**src/rtl/square_freq_detector.sv**
```systemverilog
// Measures samples between hysteretic rising zero-crossings and derives floor(2^32/period) with a serial divider.
// Result appears 35 clocks after the edge step; no backpressure, an edge during a division parks in a last-wins pending slot.
module square_freq_detector #(
  parameter int unsigned PERIOD_W = 20,
  parameter logic [30:0] HYST     = 31'd0
) (
  input  logic                clk_in,
  input  logic                rst_in,
  input  logic                step_in,
  input  logic signed [31:0]  sample_in,
  output logic [PERIOD_W-1:0] period_out,
  output logic [31:0]         phase_incr_out,
  output logic                valid_out,
  output logic                no_signal_out,
  output logic                busy_out
);

  localparam logic signed [31:0]  L_HYST_POS = $signed({1'b0, HYST});
  localparam logic signed [31:0]  L_HYST_NEG = -L_HYST_POS;
  localparam logic [PERIOD_W-1:0] L_CNT_MAX  = {PERIOD_W{1'b1}};
  localparam logic [32:0]         L_DIVIDEND = 33'h1_0000_0000;

  typedef enum logic {WAIT_FIRST, MEASURE} meas_state_t;
  typedef enum logic [1:0] {DIV_IDLE, DIV_RUN, DIV_DONE} div_state_t;

  meas_state_t         r_meas_state;
  meas_state_t         w_meas_next;
  logic [PERIOD_W-1:0] r_cnt;
  logic [PERIOD_W-1:0] w_cnt_next;
  logic [PERIOD_W-1:0] w_cnt_inc;
  logic                r_armed;
  logic                w_below;
  logic                w_above;
  logic                w_edge;
  logic                w_req;
  logic                w_sat;

  logic                r_pend_vld;
  logic [PERIOD_W-1:0] r_pend_period;

  div_state_t          r_div_state;
  div_state_t          w_div_next;
  logic                w_load;
  logic                w_fin;
  logic [32:0]         r_dvd;
  logic [PERIOD_W-1:0] r_dvs;
  logic [PERIOD_W:0]   r_rem;
  logic [5:0]          r_bit;
  logic [PERIOD_W+1:0] w_rem_shift;
  logic [PERIOD_W+1:0] w_rem_sub;
  logic [PERIOD_W:0]   w_rem_next;
  logic                w_qbit;
  logic [31:0]         w_quo_final;

  assign w_below   = sample_in < L_HYST_NEG;
  assign w_above   = sample_in >= L_HYST_POS;
  assign w_edge    = step_in && r_armed && w_above;
  assign w_cnt_inc = r_cnt + 1'b1;

  always_comb begin
    w_meas_next = r_meas_state;
    w_cnt_next  = r_cnt;
    w_req       = 1'b0;
    w_sat       = 1'b0;
    if (step_in) begin
      case (r_meas_state)
        WAIT_FIRST: begin
          if (w_edge) begin
            w_cnt_next  = {{(PERIOD_W-1){1'b0}}, 1'b1};
            w_meas_next = MEASURE;
          end
        end
        MEASURE: begin
          if (w_edge) begin
            w_req      = 1'b1;
            w_cnt_next = {{(PERIOD_W-1){1'b0}}, 1'b1};
          end else if (w_cnt_inc == L_CNT_MAX) begin
            w_cnt_next  = L_CNT_MAX;
            w_sat       = 1'b1;
            w_meas_next = WAIT_FIRST;
          end else begin
            w_cnt_next = w_cnt_inc;
          end
        end
        default: w_meas_next = WAIT_FIRST;
      endcase
    end
  end

  always_ff @(posedge clk_in) begin
    if (rst_in) begin
      r_meas_state <= WAIT_FIRST;
      r_cnt        <= '0;
      r_armed      <= 1'b0;
    end else begin
      r_meas_state <= w_meas_next;
      r_cnt        <= w_cnt_next;
      if (step_in) begin
        if (w_edge)       r_armed <= 1'b0;
        else if (w_below) r_armed <= 1'b1;
      end
    end
  end

  // Restoring step: the borrow of the trial subtraction is the inverted quotient bit.
  assign w_rem_shift = {r_rem, r_dvd[32]};
  assign w_rem_sub   = w_rem_shift - {2'b00, r_dvs};
  assign w_qbit      = ~w_rem_sub[PERIOD_W+1];
  assign w_rem_next  = w_qbit ? w_rem_sub[PERIOD_W:0] : w_rem_shift[PERIOD_W:0];
  assign w_quo_final = {r_dvd[30:0], w_qbit};

  always_comb begin
    w_div_next = r_div_state;
    w_load     = 1'b0;
    w_fin      = 1'b0;
    case (r_div_state)
      DIV_IDLE: begin
        if (r_pend_vld) begin
          w_load     = 1'b1;
          w_div_next = DIV_RUN;
        end
      end
      DIV_RUN: begin
        if (r_bit == 6'd32) begin
          w_fin      = 1'b1;
          w_div_next = DIV_DONE;
        end
      end
      DIV_DONE: w_div_next = DIV_IDLE;
      default:  w_div_next = DIV_IDLE;
    endcase
  end

  assign busy_out = (r_div_state == DIV_RUN);

  always_ff @(posedge clk_in) begin
    if (rst_in) begin
      r_div_state    <= DIV_IDLE;
      r_pend_vld     <= 1'b0;
      r_pend_period  <= '0;
      r_dvd          <= '0;
      r_dvs          <= '0;
      r_rem          <= '0;
      r_bit          <= '0;
      period_out     <= '0;
      phase_incr_out <= '0;
      valid_out      <= 1'b0;
      no_signal_out  <= 1'b1;
    end else begin
      r_div_state <= w_div_next;
      // A new edge wins over a same-cycle load so the freshest period is never lost.
      if (w_req) begin
        r_pend_vld    <= 1'b1;
        r_pend_period <= r_cnt;
      end else if (w_load) begin
        r_pend_vld <= 1'b0;
      end
      if (w_load) begin
        r_dvd <= L_DIVIDEND;
        r_dvs <= r_pend_period;
        r_rem <= '0;
        r_bit <= '0;
      end else if (r_div_state == DIV_RUN) begin
        r_dvd <= {r_dvd[31:0], w_qbit};
        r_rem <= w_rem_next;
        r_bit <= r_bit + 6'd1;
      end
      valid_out <= w_fin;
      if (w_fin) begin
        period_out     <= r_dvs;
        phase_incr_out <= w_quo_final;
      end
      if (w_sat)      no_signal_out <= 1'b1;
      else if (w_fin) no_signal_out <= 1'b0;
    end
  end

endmodule

```
**config.mk**
```make
export PLATFORM = asap7
export DESIGN_NAME = square_freq_detector
export DESIGN_NICKNAME = d
export VERILOG_FILES = /design/src/rtl/square_freq_detector.sv
export SDC_FILE = /design/constraint.sdc
export NUM_CORES = 1
export LEC_CHECK = 0
export CORE_MARGIN = 1
export CORE_UTILIZATION = 57
export CORNER = BC
export DETAILED_ROUTE_END_ITERATION = 8
export DONT_BUFFER_PORTS = 1
export PLACE_DENSITY = 0.78
export SKIP_CTS_REPAIR_TIMING = 1
export SYNTH_ARGS = -nofsm -noshare
export SYNTH_HDL_FRONTEND = slang
export SYNTH_SLANG_ARGS = --single-unit
export TNS_END_PERCENT = 20
```
**constraint.sdc**
```tcl
# times in ps, capacitances in fF
create_clock -name clk_in -period 300 [get_ports clk_in]
set_input_delay 60 -clock clk_in [delete_from_list [all_inputs] [get_ports clk_in]]
set_output_delay 60 -clock clk_in [all_outputs]
set_load 0.5 [all_outputs]
```
# Word level (Yosys, flattened, before mapping)
# Cells that the tools add are included.
dict set report totals {
  regBits 179
  in_bits 35
  elab_cells 67
}
dict set report classes {
  n_addsub 3
  order_cmp 2
  n_eq_ne 6
  n_mux 28
  bitwise 2
  n_reduce_logical 11
}
# cell n
set op_table {}
lappend op_table {{two-way mux 33 bit} 2}
lappend op_table {{two-way mux 20 bit} 3}
lappend op_table {{one-hot mux 20 bit (2 select lines)} 1}
lappend op_table {{>= comparator 32 x 1 -> 1 bit, second input constant} 1}
lappend op_table {{less-than comparator 32 x 1 -> 1 bit, second input constant} 1}
lappend op_table {{subtractor 22 x 20 -> 22 bit} 1}
lappend op_table {{two-way mux 21 bit} 1}
lappend op_table {{adder 20 x 1 -> 20 bit, second input constant} 1}
lappend op_table {{equality test 20 bit, second input constant} 1}
lappend op_table {{two-way mux 1 bit} 17}
lappend op_table {{adder 6 x 1 -> 6 bit, second input constant} 1}
lappend op_table {{equality test 6 bit, second input constant} 1}
lappend op_table {{AND reduction 2 bit} 3}
lappend op_table {{nonzero test 2 bit} 3}
lappend op_table {{two-way mux 2 bit} 2}
lappend op_table {{!= test 2 bit, second input constant} 2}
lappend op_table {{one-hot mux 2 bit (2 select lines)} 1}
lappend op_table {{OR reduction 2 bit} 2}
lappend op_table {{equality test 2 x 1 -> 1 bit, second input constant} 1}
lappend op_table {{logical AND 1 bit} 2}
lappend op_table {{zero test 2 bit} 1}
lappend op_table {{!= test 2 x 1 -> 1 bit, second input constant} 1}
lappend op_table {{inverter 1 bit} 2}
lappend op_table {{one-hot mux 1 bit (2 select lines)} 1}

# Logic depth before layout (Yosys ltp)
# Gate-level depths: netlist (run 1).
dict set report depth {
  ltp_word 7
  depth_mapped 11
}

# Worst setup path after synthesis (run 1)
# OpenSTA, ideal clock, no wires.
dict set report synth_path {
  path_kind {register to register}
  start {register r_dvs[0]}
  end {register r_rem[18]}
  setup_time_ps 7.0
  arrival_time_ps 285.7
  required_ps 293.0
  slack_ps 7.3
  stages_incl_launch_ff 12
  n_path_buf 1
  period_less_slack_ps 292.7
  cell_sequence {DFFHQNx1 -> INVx1 -> AND2x2 -> FAx1 -> MAJx2 -> MAJx2 -> AO21x1 -> AO31x2 -> OR3x1 -> BUFx6f -> AO33x2 -> AO21x2}
}
dict set report synth_via {
  elab_chain_cells 2
}
# item line_no
set synth_lines {}
lappend synth_lines {{from (decl)} 46} ;# logic [PERIOD_W-1:0] r_dvs;
lappend synth_lines {{from (signal assigned)} 160} ;# r_dvs <= r_pend_period;
lappend synth_lines {{subtractor 22 x 20 -> 22 bit} 107} ;# assign w_rem_sub = w_rem_shift - {2'b00, r_dvs};
lappend synth_lines {{two-way mux 21 bit} 109} ;# assign w_rem_next = w_qbit ? w_rem_sub[PERIOD_W:0] : w_rem_shift[PERIOD_W:0];
lappend synth_lines {{to (signal assigned)} 165} ;# r_rem <= w_rem_next;
lappend synth_lines {{to (decl)} 47} ;# logic [PERIOD_W:0] r_rem;
# Every way passes these cells.
# A chain may end at the register's enable or synchronous reset.

# Worst setup path after layout (run 1)
dict set report layout_path {
  start {register r_dvs[16]}
  end {register r_rem[18]}
}
# The elaborated chain is that of the path after synthesis.

==> results of run 1 <==
==> cell families after synthesis <==
family | Yosys count
buf+inv | 234
compound gates | 321
xor+xnor | 44
fa+ha+maj | 5
flops | 179
simple gates | 275
==> through the flow <==
stage               worst slack [ps]  cells  util, %  hold WS (ps)  cell area (µm²)
floorplan                       7.27   1058        -          46.1              135
global placement                14.1   1131     58.9          47.2              137
detailed placement              14.2   1131     58.9          47.9              137
CTS                             11.4   1163     62.0         -14.9              144
global route                    2.42   1166     62.1          5.72              144
finish                          8.95   1166     62.1          9.01              144
==> worst min-delay path by stage <==
stage | startpoint | to | slack [ps] | depth (start not counted)
detailed placement | r_bit[1] | r_bit[1] | 48 | 2
global placement | r_bit[1] | r_bit[1] | 47 | 2
floorplan | r_bit[1] | r_bit[1] | 46 | 2
global route | rst_in | no_signal_out | 6 | 2
finish | rst_in | no_signal_out | 9 | 2
CTS | rst_in | r_cnt[0] | -15 | 1
==> where the power goes <==
group,leakage (µW),internal [µW],switching (µW)
combinational,0.0697,21.8,37.8
sequential,0.0295,902,2.17
clock,0.00539,444,405
total,0.105,1370,445
==> cells in the mapped netlist (all sizes together), types with 2 or more instances <==
master,count
NOR3,5
AO33,3
AO21,82
AOI211,11
OA31,5
DFFHQN,179
XNOR2,34
AO32,8
INV,160
OA211,141
NAND2,71
AND4,13
AO22,12
OAI21,12
XOR2,10
OR2,14
AOI221,2
AO31,4
OR3,64
OR4,15
AO211,2
AND3,41
AOI21,10
AND5,3
AND2,42
AO222,2
AO221,4
MAJ,4
OA21,18
OAI22,2
BUF,74
NOR2,5
==> sequential cells by signal, summed over array words and instances (netlist names), 2 cells and up <==
name / flops
r_cnt: 20
period_out: 20
r_bit: 6
r_div_state: 2
r_rem: 21
r_dvd: 33
r_pend_period: 20
phase_incr_out: 32
r_dvs: 20
==> cells in the final DEF, fill, tap and decap left out, drive strengths merged, types with 3 or more instances in the layout <==
master   instances
AOI21           10
XOR2            10
AO221            4
AO22            12
AND3            41
NOR2             5
NAND2           71
NOR3             5
BUF             58
AOI211          11
AO21            82
MAJ              4
AO31             4
OA31             5
OR4             15
AO32             8
DFFHQN         179
OR3             64
OA21            18
OAI21           12
OA211          141
AND5             3
XNOR2           34
INV            165
AND4            13
AO33             3
OR2             14
AND2            42
CKINVDC          7
==> routing by layer <==
metal	vias to the layer above	part of all wire [%]	GRT usage (%)
M1	3631	-	-
M2	5132	38	23.8
M3	532	51	21.1
M4	78	8.1	2.33
M5	0	2.6	2.07
M6	0	0	0
M7	-	0	0
==> layout make-up <==
type	count	area [µm²]	share of cell area (%)
clock inverter	12	2.89	2.01
multi-input combinational	645	70.6	49.1
inverter	160	7.04	4.89
timing repair buffer	38	3.63	2.52
clock buffer	20	4.27	2.97
tap	112	3.27	2.27
sequential	179	52.2	36.3
==> summary.txt, run 1 <==
Detailed routing
  • Via count: 9373
  • Via/cell ratio: 8.04
  • Final ANT Viol Nets: 0
  • WL M2: 968 µm
  • Drt total wl: 2560 µm
  • Drc violations: 0
  • Pre-antenna DRT Iters: 4
  • M4 routed WL: 208 µm
  • Starting DRT DRC Count: 339
  • M3 Routed Length: 1320 µm
  • WL/cell: 2.20 µm

STA
  • Slew Viols, Final: 0
  • Worst slew pin tran: 139 ps
  • Setup TNS: 0 ps
  • Skew final: 4.74 ps
  • Final Setup Violations: 0
  • Unrepaired setup endpoints after global routing: false
  • Min Tclk post-route: 291 ps
  • Final period util: 97.0%
  • FMAX: 3.44 GHz
  • Max transition margin: 56.4%
  • Fin. Hold Viols: 0

Yosys
  • Main synth FF type: DFFHQNx1
  • Post-synthesis compound-gate area fraction: 27.8%
  • Xor-xnor portion of the synthesized cell area: 5.30%
  • Seq cells post-synth: 179
  • FFs w/ async S/R, synth: 0%
  • Cells after synthesis: 1058
  • Adder-Cell Fraction of Synth Area: 0.538%
  • Synth area leader: DFFHQNx1
  • Synth Cell Area: 135 µm²
  • Simple-gate share of the synthesized area: 18.6%
  • Post-synthesis cell type count: 45
  • Register area share after synthesis: 38.5%
  • Top cells by area, synth: DFFHQNx1, OA211x2, AO21x1
  • Syn_nets: 1094
  • Yosys warning total: 1
  • Avg Inst Size Synth: 0.128 µm²
  • Main combinational cell family by area after synthesis: compound AO/OA/AOI/OAI gates
  • Synth top area share: 38.5%

Layout
  • Area Growth Syn to Fin: 6.29%
  • Final net count: 1077
  • Share of layout cells above drive strength 1: 33.0%
  • Fillers: 1180
  • Final antenna diode count: 0

Critical path
  • R2R Path Start: r_dvs[16]
  • Worst setup SP type: register
  • Worst Setup SP: r_dvs[16]
  • Worst EP required: 358 ps
  • Worst-case reg-to-reg path depth: 9
  • Buf/Inv on CP: 1
  • Crit path depth: 9
  • Reg2Reg Capture Point: r_rem[18]
  • Worst reg2reg setup slack: 9 ps
  • CP Cell Sequence: XNOR2x2 > AND4x1 > AND3x1 > AO222x2 > AO31x2 > OAI21x1 > BUFx6f > AO33x2 > AO21x2
  • Largest fanout on the critical path: 15
  • Element type at the critical path end: register
  • Worst path arrival time: 349 ps
  • CP endpoint: r_rem[18]
  • Cell family with most CP delay: compound AO/OA/AOI/OAI gates
  • CP max stage cell: DFFHQNx1
  • Slowest stage delay, CP: 51 ps
  • Crit Path Category: register to register

Global route
  • GR Overflow Total: 0
  • Gr usage total: 10.2%
  • Vias in the first global route: 8253
  • First-pass GRT wire length: 4060 µm
  • Largest net degree at the start of global routing: 121

Outcome
  • Status: complete, no violations

Floorplan
  • Initial Utilization: 58.4%
  • Core Area: 232 µm²
  • FP Rows: 56
  • Die area: 303 µm²
  • Die X: 17.4 µm
  • Die H: 17.4 µm
  • I/O pins: 90

Pwr
  • Pwr/cell area: 12600 nW/µm²
  • Final Power: 1810 µW
  • Worst vdd ir: 6.16 mV
  • Lkg Pwr: 0.105 µW

Clocking
  • Reg clk slew, reported paths: 15 ps
  • Number of buffers created by CTS: 17
  • Root Buffer: BUFx4
  • CTS tree: built
  • CTS H-tree lvls: 4
  • # clock sinks: 179
  • Worst-Skew Late Latency: 64 ps
  • Max Buffers Root-to-Sink: 2

Place
  • # port buffers: 0
  • Routability cong.: 0.598
  • DP Wirelength: 1740 µm

Flow run
  • Max cap viols: 0

Min path
  • Class of the worst hold path: input port to register
No activity file was read; power rests on OpenSTA's default activity.
==> inputs of run 2 (changes only) <==
--- a/config.mk
+++ b/config.mk
@@ -8,6 +8,7 @@
 export CORE_MARGIN = 1
 export CORE_UTILIZATION = 57
 export CORNER = BC
+export CTS_CLUSTER_SIZE = 8
 export DETAILED_ROUTE_END_ITERATION = 8
 export DONT_BUFFER_PORTS = 1
 export PLACE_DENSITY = 0.78
==> constraint.sdc (replaced) <==
# times in ps, capacitances in fF
create_clock -name clk_in -period 300 [get_ports clk_in]
set_input_delay 0 -clock clk_in [delete_from_list [all_inputs] [get_ports clk_in]]
set_output_delay 0 -clock clk_in [all_outputs]
set_load 0.5 [all_outputs]
==> run 2 against run 1 <==
Compared with the run above: final cell count increased by 2.1%; clock skew grew 2.4 ps; die area unchanged; via count grew 0.71%; first-iteration DRC count grew 1.5%; largest power group unchanged.
==> summary.txt, run 2 (synthesized netlist as in run 1, its figures left out) <==
STA
  • Slew Viols, Final: 0 (unchanged)
  • Unrepaired setup endpoints after global routing: false (unchanged)
  • Max transition margin: 49.6% (was 56.4%)
  • Min Tclk post-route: 291 ps (about the same)
  • Skew final: 7.19 ps (was 4.74 ps)
  • Final Setup Violations: 0 (unchanged)
  • Fin. Hold Viols: 0 (unchanged)
  • Final period util: 96.9% (was 97.0%)
  • Worst slew pin tran: 161 ps (was 139 ps)
  • FMAX: 3.44 GHz (about the same)
  • Hold WS: 2.72 ps (was 9.01 ps)
  • Setup TNS: 0 ps (unchanged)

Detailed routing
  • Drt total wl: 2630 µm (was 2560 µm)
  • Via count: 9440 (was 9373)
  • Starting DRT DRC Count: 344 (was 339)
  • Pre-antenna DRT Iters: 4 (unchanged)
  • Final ANT Viol Nets: 0 (unchanged)
  • WL/cell: 2.21 µm (was 2.20 µm)
  • Drc violations: 0 (unchanged)
  • Via/cell ratio: 7.93 (was 8.04)

Floorplan
  • Die H: 17.4 µm (unchanged)
  • Core Area: 232 µm² (unchanged)
  • Die X: 17.4 µm (unchanged)
  • Initial Utilization: 58.4% (unchanged)
  • FP Rows: 56 (unchanged)
  • I/O pins: 90 (unchanged)
  • Die area: 303 µm² (unchanged)

Pwr
  • Pwr/cell area: 12800 nW/µm² (was 12600 nW/µm²)
  • Switching fraction of total power: 24.1% (was 24.5%)
  • Lkg Pwr: 0.106 µW (was 0.105 µW)
  • Reg power frac: 48.5% (was 49.9%)
  • Sw power: 449 µW (was 445 µW)
  • Internal: 1410 µW (was 1370 µW)
  • Clock share of power: 48.0% (was 46.8%)
  • Comb pwr share: 3.5% (was 3.3%)
  • Worst vdd ir: 7.61 mV (was 6.16 mV)

Place
  • # port buffers: 0 (unchanged)
  • DP Wirelength: 1790 µm (was 1740 µm)
  • Routability cong.: 0.600 (was 0.598)

Clocking
  • Worst-Skew Late Latency: 66 ps (was 64 ps)
  • # clock sinks: 179 (unchanged)
  • Reg clk slew, reported paths: 15 ps (about the same)
  • Root Buffer: BUFx4 (unchanged)
  • CTS tree: built (unchanged)
  • Number of buffers created by CTS: 17 (unchanged)
  • CTS H-tree lvls: 4 (unchanged)
  • Max Buffers Root-to-Sink: 2 (unchanged)

Min path
  • Class of the worst hold path: input port to register (unchanged)
  • Hold_sp: sample_in[31] (was rst_in)

Global route
  • Vias in the first global route: 8331 (was 8253)
  • First-pass GRT wire length: 4140 µm (was 4060 µm)
  • GR Overflow Total: 0 (unchanged)
  • Largest net degree at the start of global routing: 81 (was 121)
  • Gr usage total: 10.4% (was 10.2%)

Layout
  • Share of layout cells above drive strength 1: 34.5% (was 33.0%)
  • Final antenna diode count: 0 (unchanged)
  • Post-layout util: 62.9% (was 62.1%)
  • Most common cell after layout, fill and taps aside: DFFHQNx1 (unchanged)
  • Max FFs per register: 33 (unchanged)
  • Fillers: 1136 (was 1180)
  • Top flop regs: r_dvd x33, phase_incr_out x32, r_rem x21 (unchanged)
  • Area Growth Syn to Fin: 7.63% (was 6.29%)
  • Most frequent cells in the layout: DFFHQNx1, INVx1, OA211x2, AO21x1, NAND2x1 (unchanged)
  • Largest Register: r_dvd (unchanged)
  • Final net count: 1101 (was 1077)

Critical path
  • Worst setup SP type: register (unchanged)
  • Crit Path Category: register to register (unchanged)
  • Worst path arrival time: 344 ps (was 349 ps)
  • Element type at the critical path end: register (unchanged)
  • Worst Setup SP: r_dvs[0] (was r_dvs[16])
  • R2R Path Start: r_dvs[0] (was r_dvs[16])
  • Worst EP required: 353 ps (was 358 ps)
  • Largest fanout on the critical path: 15 (unchanged)

Outcome
  • Status: complete, no violations (unchanged)

Flow run
  • Max cap viols: 0 (unchanged)
[run 2: cell types whose count changed in the layout (fill, tap and decap cells not counted), sizes merged]
cell	before	now
BUF	58	83
CKINVDC	7	6
[run 2: cell type report]
type	count	area, µm²	share of cell area [%]
repair buffers	62	5.28	3.62
flip-flops and latches	179	52.2	35.8
clock inverters	11	2.62	1.80
well taps	112	3.27	2.24
multi-input cells	645	70.6	48.5
clock buffers	21	4.71	3.23
inverters	160	7.04	4.83
[run 2: path summary, 6_finish.rpt]
check                  end  slack, ps  depth (start not counted)
hold / removal     r_armed          3                          6
hold reg to reg   r_bit[4]         48                          2
setup reg to reg  r_rem[9]          9                         12
setup / recovery  r_rem[9]          9                         12
[run 2: power by group through the flow]
stage                     combinational, µW  clock, µW  sequential (µW)
after floorplan                        53.8          0              935
after global placement                 56.5          0              935
after detailed placement               56.8          0              935
after CTS                              56.9        897              905
after global routing                   67.7        924              903
final                                  65.3        894              904
[run 2: routing by layer]
layer  track usage, %  vias up  wire [µm]
M4               2.80       71        260
M2               24.5     5124        989
M7                  0        -          0
M3               21.2      563       1310
M6                  0        0          0
M1                  -     3682          -
M5               2.05        0         69
[run 2: worst max-delay path, cell delays in order, from the launching register on]
cell	delay [ps]
DFFHQNx1	39
INVx1	12
AND2x2	18
FAx1	19
MAJx2	26
MAJx2	24
AO21x1	21
AO31x2	16
BUFx3	19
OAI21x1	14
BUFx6f	21
AO211x2	25
AND3x1	18
[run 2: through the flow]
| step | instance area (µm²) | instances | setup WS, ps | power (µW) |
|---|---|---|---|---|
| 5_1_grt | 146 | 1190 | 4.06 | 1890 |
| 4_1_cts | 144 | 1168 | 8.19 | 1860 |
| 3_3_place_gp | 137 | 1136 | 7.36 | 992 |
| 6_report | 146 | 1190 | 9.31 | 1860 |
| 3_5_place_dp | 137 | 1136 | 6.51 | 992 |
| 2_1_floorplan | 135 | 1058 | 7.27 | 989 |
==> inputs of run 3 (changes only) <==
--- a/config.mk
+++ b/config.mk
@@ -5,13 +5,13 @@
 export SDC_FILE = /design/constraint.sdc
 export NUM_CORES = 1
 export LEC_CHECK = 0
+export CORE_ASPECT_RATIO = 1.1
 export CORE_MARGIN = 1
-export CORE_UTILIZATION = 57
+export CORE_UTILIZATION = 45
 export CORNER = BC
 export CTS_CLUSTER_SIZE = 8
 export DETAILED_ROUTE_END_ITERATION = 8
 export DONT_BUFFER_PORTS = 1
-export PLACE_DENSITY = 0.78
 export SKIP_CTS_REPAIR_TIMING = 1
 export SYNTH_ARGS = -nofsm -noshare
 export SYNTH_HDL_FRONTEND = slang
==> run 3 against run 2 <==
Compared with the run above: largest power group unchanged; final cell count up 1.5%; sequential share of layout area up 0.33 points; critical path depth down 1; flip-flop and latch count unchanged; critical endpoint is now r_rem[16].
==> summary.txt, run 3 (synthesized netlist as in run 1, its figures left out) <==
STA
  • Fin. Hold Viols: 0 (unchanged)
  • Worst slew pin tran: 137 ps (was 161 ps)
  • Min Tclk post-route: 287 ps (was 291 ps)
  • Final period util: 95.8% (was 96.9%)
  • Setup TNS: 0 ps (unchanged)
  • Skew final: 4.63 ps (was 7.19 ps)
  • Max transition margin: 57.2% (was 49.6%)
  • Unrepaired setup endpoints after global routing: false (unchanged)
  • Final Setup Violations: 0 (unchanged)
  • Hold WS: 4.86 ps (was 2.72 ps)
  • Slew Viols, Final: 0 (unchanged)
  • FMAX: 3.48 GHz (was 3.44 GHz)

Detailed routing
  • WL/cell: 2.24 µm (was 2.21 µm)
  • M4 routed WL: 205 µm (was 260 µm)
  • Drc violations: 0 (unchanged)
  • Via count: 9263 (was 9440)
  • M3 Routed Length: 1340 µm (was 1310 µm)
  • Drt total wl: 2700 µm (was 2630 µm)
  • WL M2: 1100 µm (was 989 µm)
  • Pre-antenna DRT Iters: 4 (unchanged)
  • Starting DRT DRC Count: 292 (was 344)
  • Via/cell ratio: 7.67 (was 7.93)
  • Final ANT Viol Nets: 0 (unchanged)

Pwr
  • Lkg Pwr: 0.105 µW (was 0.106 µW)
  • Switching fraction of total power: 22.7% (was 24.1%)
  • Worst vdd ir: 5.95 mV (was 7.61 mV)
  • Internal: 1370 µW (was 1410 µW)
  • Clock share of power: 45.4% (was 48.0%)
  • Pwr/cell area: 12300 nW/µm² (was 12800 nW/µm²)
  • Comb pwr share: 3.6% (was 3.5%)
  • Reg power frac: 50.9% (was 48.5%)
  • Sw power: 404 µW (was 449 µW)

Place
  • DP Wirelength: 1850 µm (was 1790 µm)
  • Routability cong.: 0.567 (was 0.600)
  • # port buffers: 0 (unchanged)

Clocking
  • # clock sinks: 179 (unchanged)
  • Root Buffer: BUFx4 (unchanged)
  • CTS tree: built (unchanged)
  • CTS H-tree lvls: 4 (unchanged)
  • Max Buffers Root-to-Sink: 2 (unchanged)
  • Number of buffers created by CTS: 17 (unchanged)
  • Reg clk slew, reported paths: 16 ps (was 15 ps)
  • Worst-Skew Late Latency: 64 ps (was 66 ps)

Critical path
  • Largest fanout on the critical path: 9 (was 15)
  • Worst path arrival time: 346 ps (was 344 ps)
  • Worst EP required: 359 ps (was 353 ps)
  • Worst setup SP type: register (unchanged)
  • Crit Path Category: register to register (unchanged)
  • Element type at the critical path end: register (unchanged)

Outcome
  • Status: complete, no violations (unchanged)

Layout
  • Fillers: 1521 (was 1136)
  • Max FFs per register: 33 (unchanged)
  • Share of layout cells above drive strength 1: 34.3% (was 34.5%)
  • Top flop regs: r_dvd x33, phase_incr_out x32, r_rem x21 (unchanged)
  • Final net count: 1098 (was 1101)
  • Final antenna diode count: 0 (unchanged)
  • Area Growth Syn to Fin: 6.67% (was 7.63%)
  • Most frequent cells in the layout: DFFHQNx1, INVx1, OA211x2, AO21x1, NAND2x1 (unchanged)
  • Largest Register: r_dvd (unchanged)
  • Most common cell after layout, fill and taps aside: DFFHQNx1 (unchanged)

Global route
  • GR Overflow Total: 0 (unchanged)
  • Largest net degree at the start of global routing: 84 (was 81)
  • First-pass GRT wire length: 4200 µm (was 4140 µm)
  • Gr usage total: 8.63% (was 10.4%)
  • Vias in the first global route: 8174 (was 8331)

Min path
  • Class of the worst hold path: input port to register (unchanged)

Floorplan
  • Core Area: 298 µm² (was 232 µm²)
  • Initial Utilization: 45.4% (was 58.4%)
  • I/O pins: 90 (unchanged)
  • FP Rows: 67 (was 56)
  • Die X: 18.5 µm (was 17.4 µm)
  • Die H: 20.2 µm (was 17.4 µm)
  • Die area: 374 µm² (was 303 µm²)

Flow run
  • Max cap viols: 0 (unchanged)
==> run 3: routing by layer <==
metal,share of wire (%),global-route usage [%]
M2,41,20.7
M3,50,17.4
M5,1.9,1.51
M6,0,0
M7,0,0
M4,7.6,2.27
==> run 3: final cells by class <==
class                      count  area, µm²  area share (%)
sequential                   179       52.2            36.1
tap                          134       3.91            2.71
multi-input combinational    645       70.6            48.9
timing repair buffer          59       5.07            3.51
clock buffer                  23       4.62            3.20
clock inverter                 8      0.962           0.666
inverter                     160       7.04            4.88
==> run 3: worst paths after layout <==
path / from / end / slack, ps / cells after the start
max: r_dvs[0] / r_rem[16] / 13 / 11
min: step_in / r_meas_state / 5 / 7
max reg2reg: r_dvs[0] / r_rem[16] / 13 / 11
min reg2reg: r_bit[1] / r_bit[1] / 48 / 2
==> run 3: worst max-delay path, stage by stage, from the launching register on <==
cell	delay, ps
DFFHQNx1	39
INVx1	11
AND2x2	17
FAx1	19
MAJx2	26
MAJx2	24
AO21x1	22
AO31x2	26
OR3x1	26
BUFx3	21
AO33x2	34
AO31x2	15
==> run 3: power by group through the flow <==
stage          Clock [µW]  Sequential, µW  Combinational [µW]
2_1_floorplan           0             935                53.8
3_5_place_dp            0             935                57.1
4_1_cts               816             905                57.2
6_report              807             905                64.8
3_3_place_gp            0             935                57.0
5_1_grt               841             904                67.6
==> run 3: stage by stage <==
step | power, µW | cell area (µm²) | utilization (%) | instances | setup WS, ps
floorplan | 989 | 135 | - | 1058 | 7.27
global placement | 992 | 137 | 46.1 | 1155 | 13.1
detailed placement | 992 | 137 | 46.1 | 1155 | 10.9
CTS | 1780 | 143 | 47.9 | 1186 | 12.6
global route | 1810 | 144 | 48.5 | 1208 | 5.16
finish | 1780 | 144 | 48.5 | 1208 | 12.5
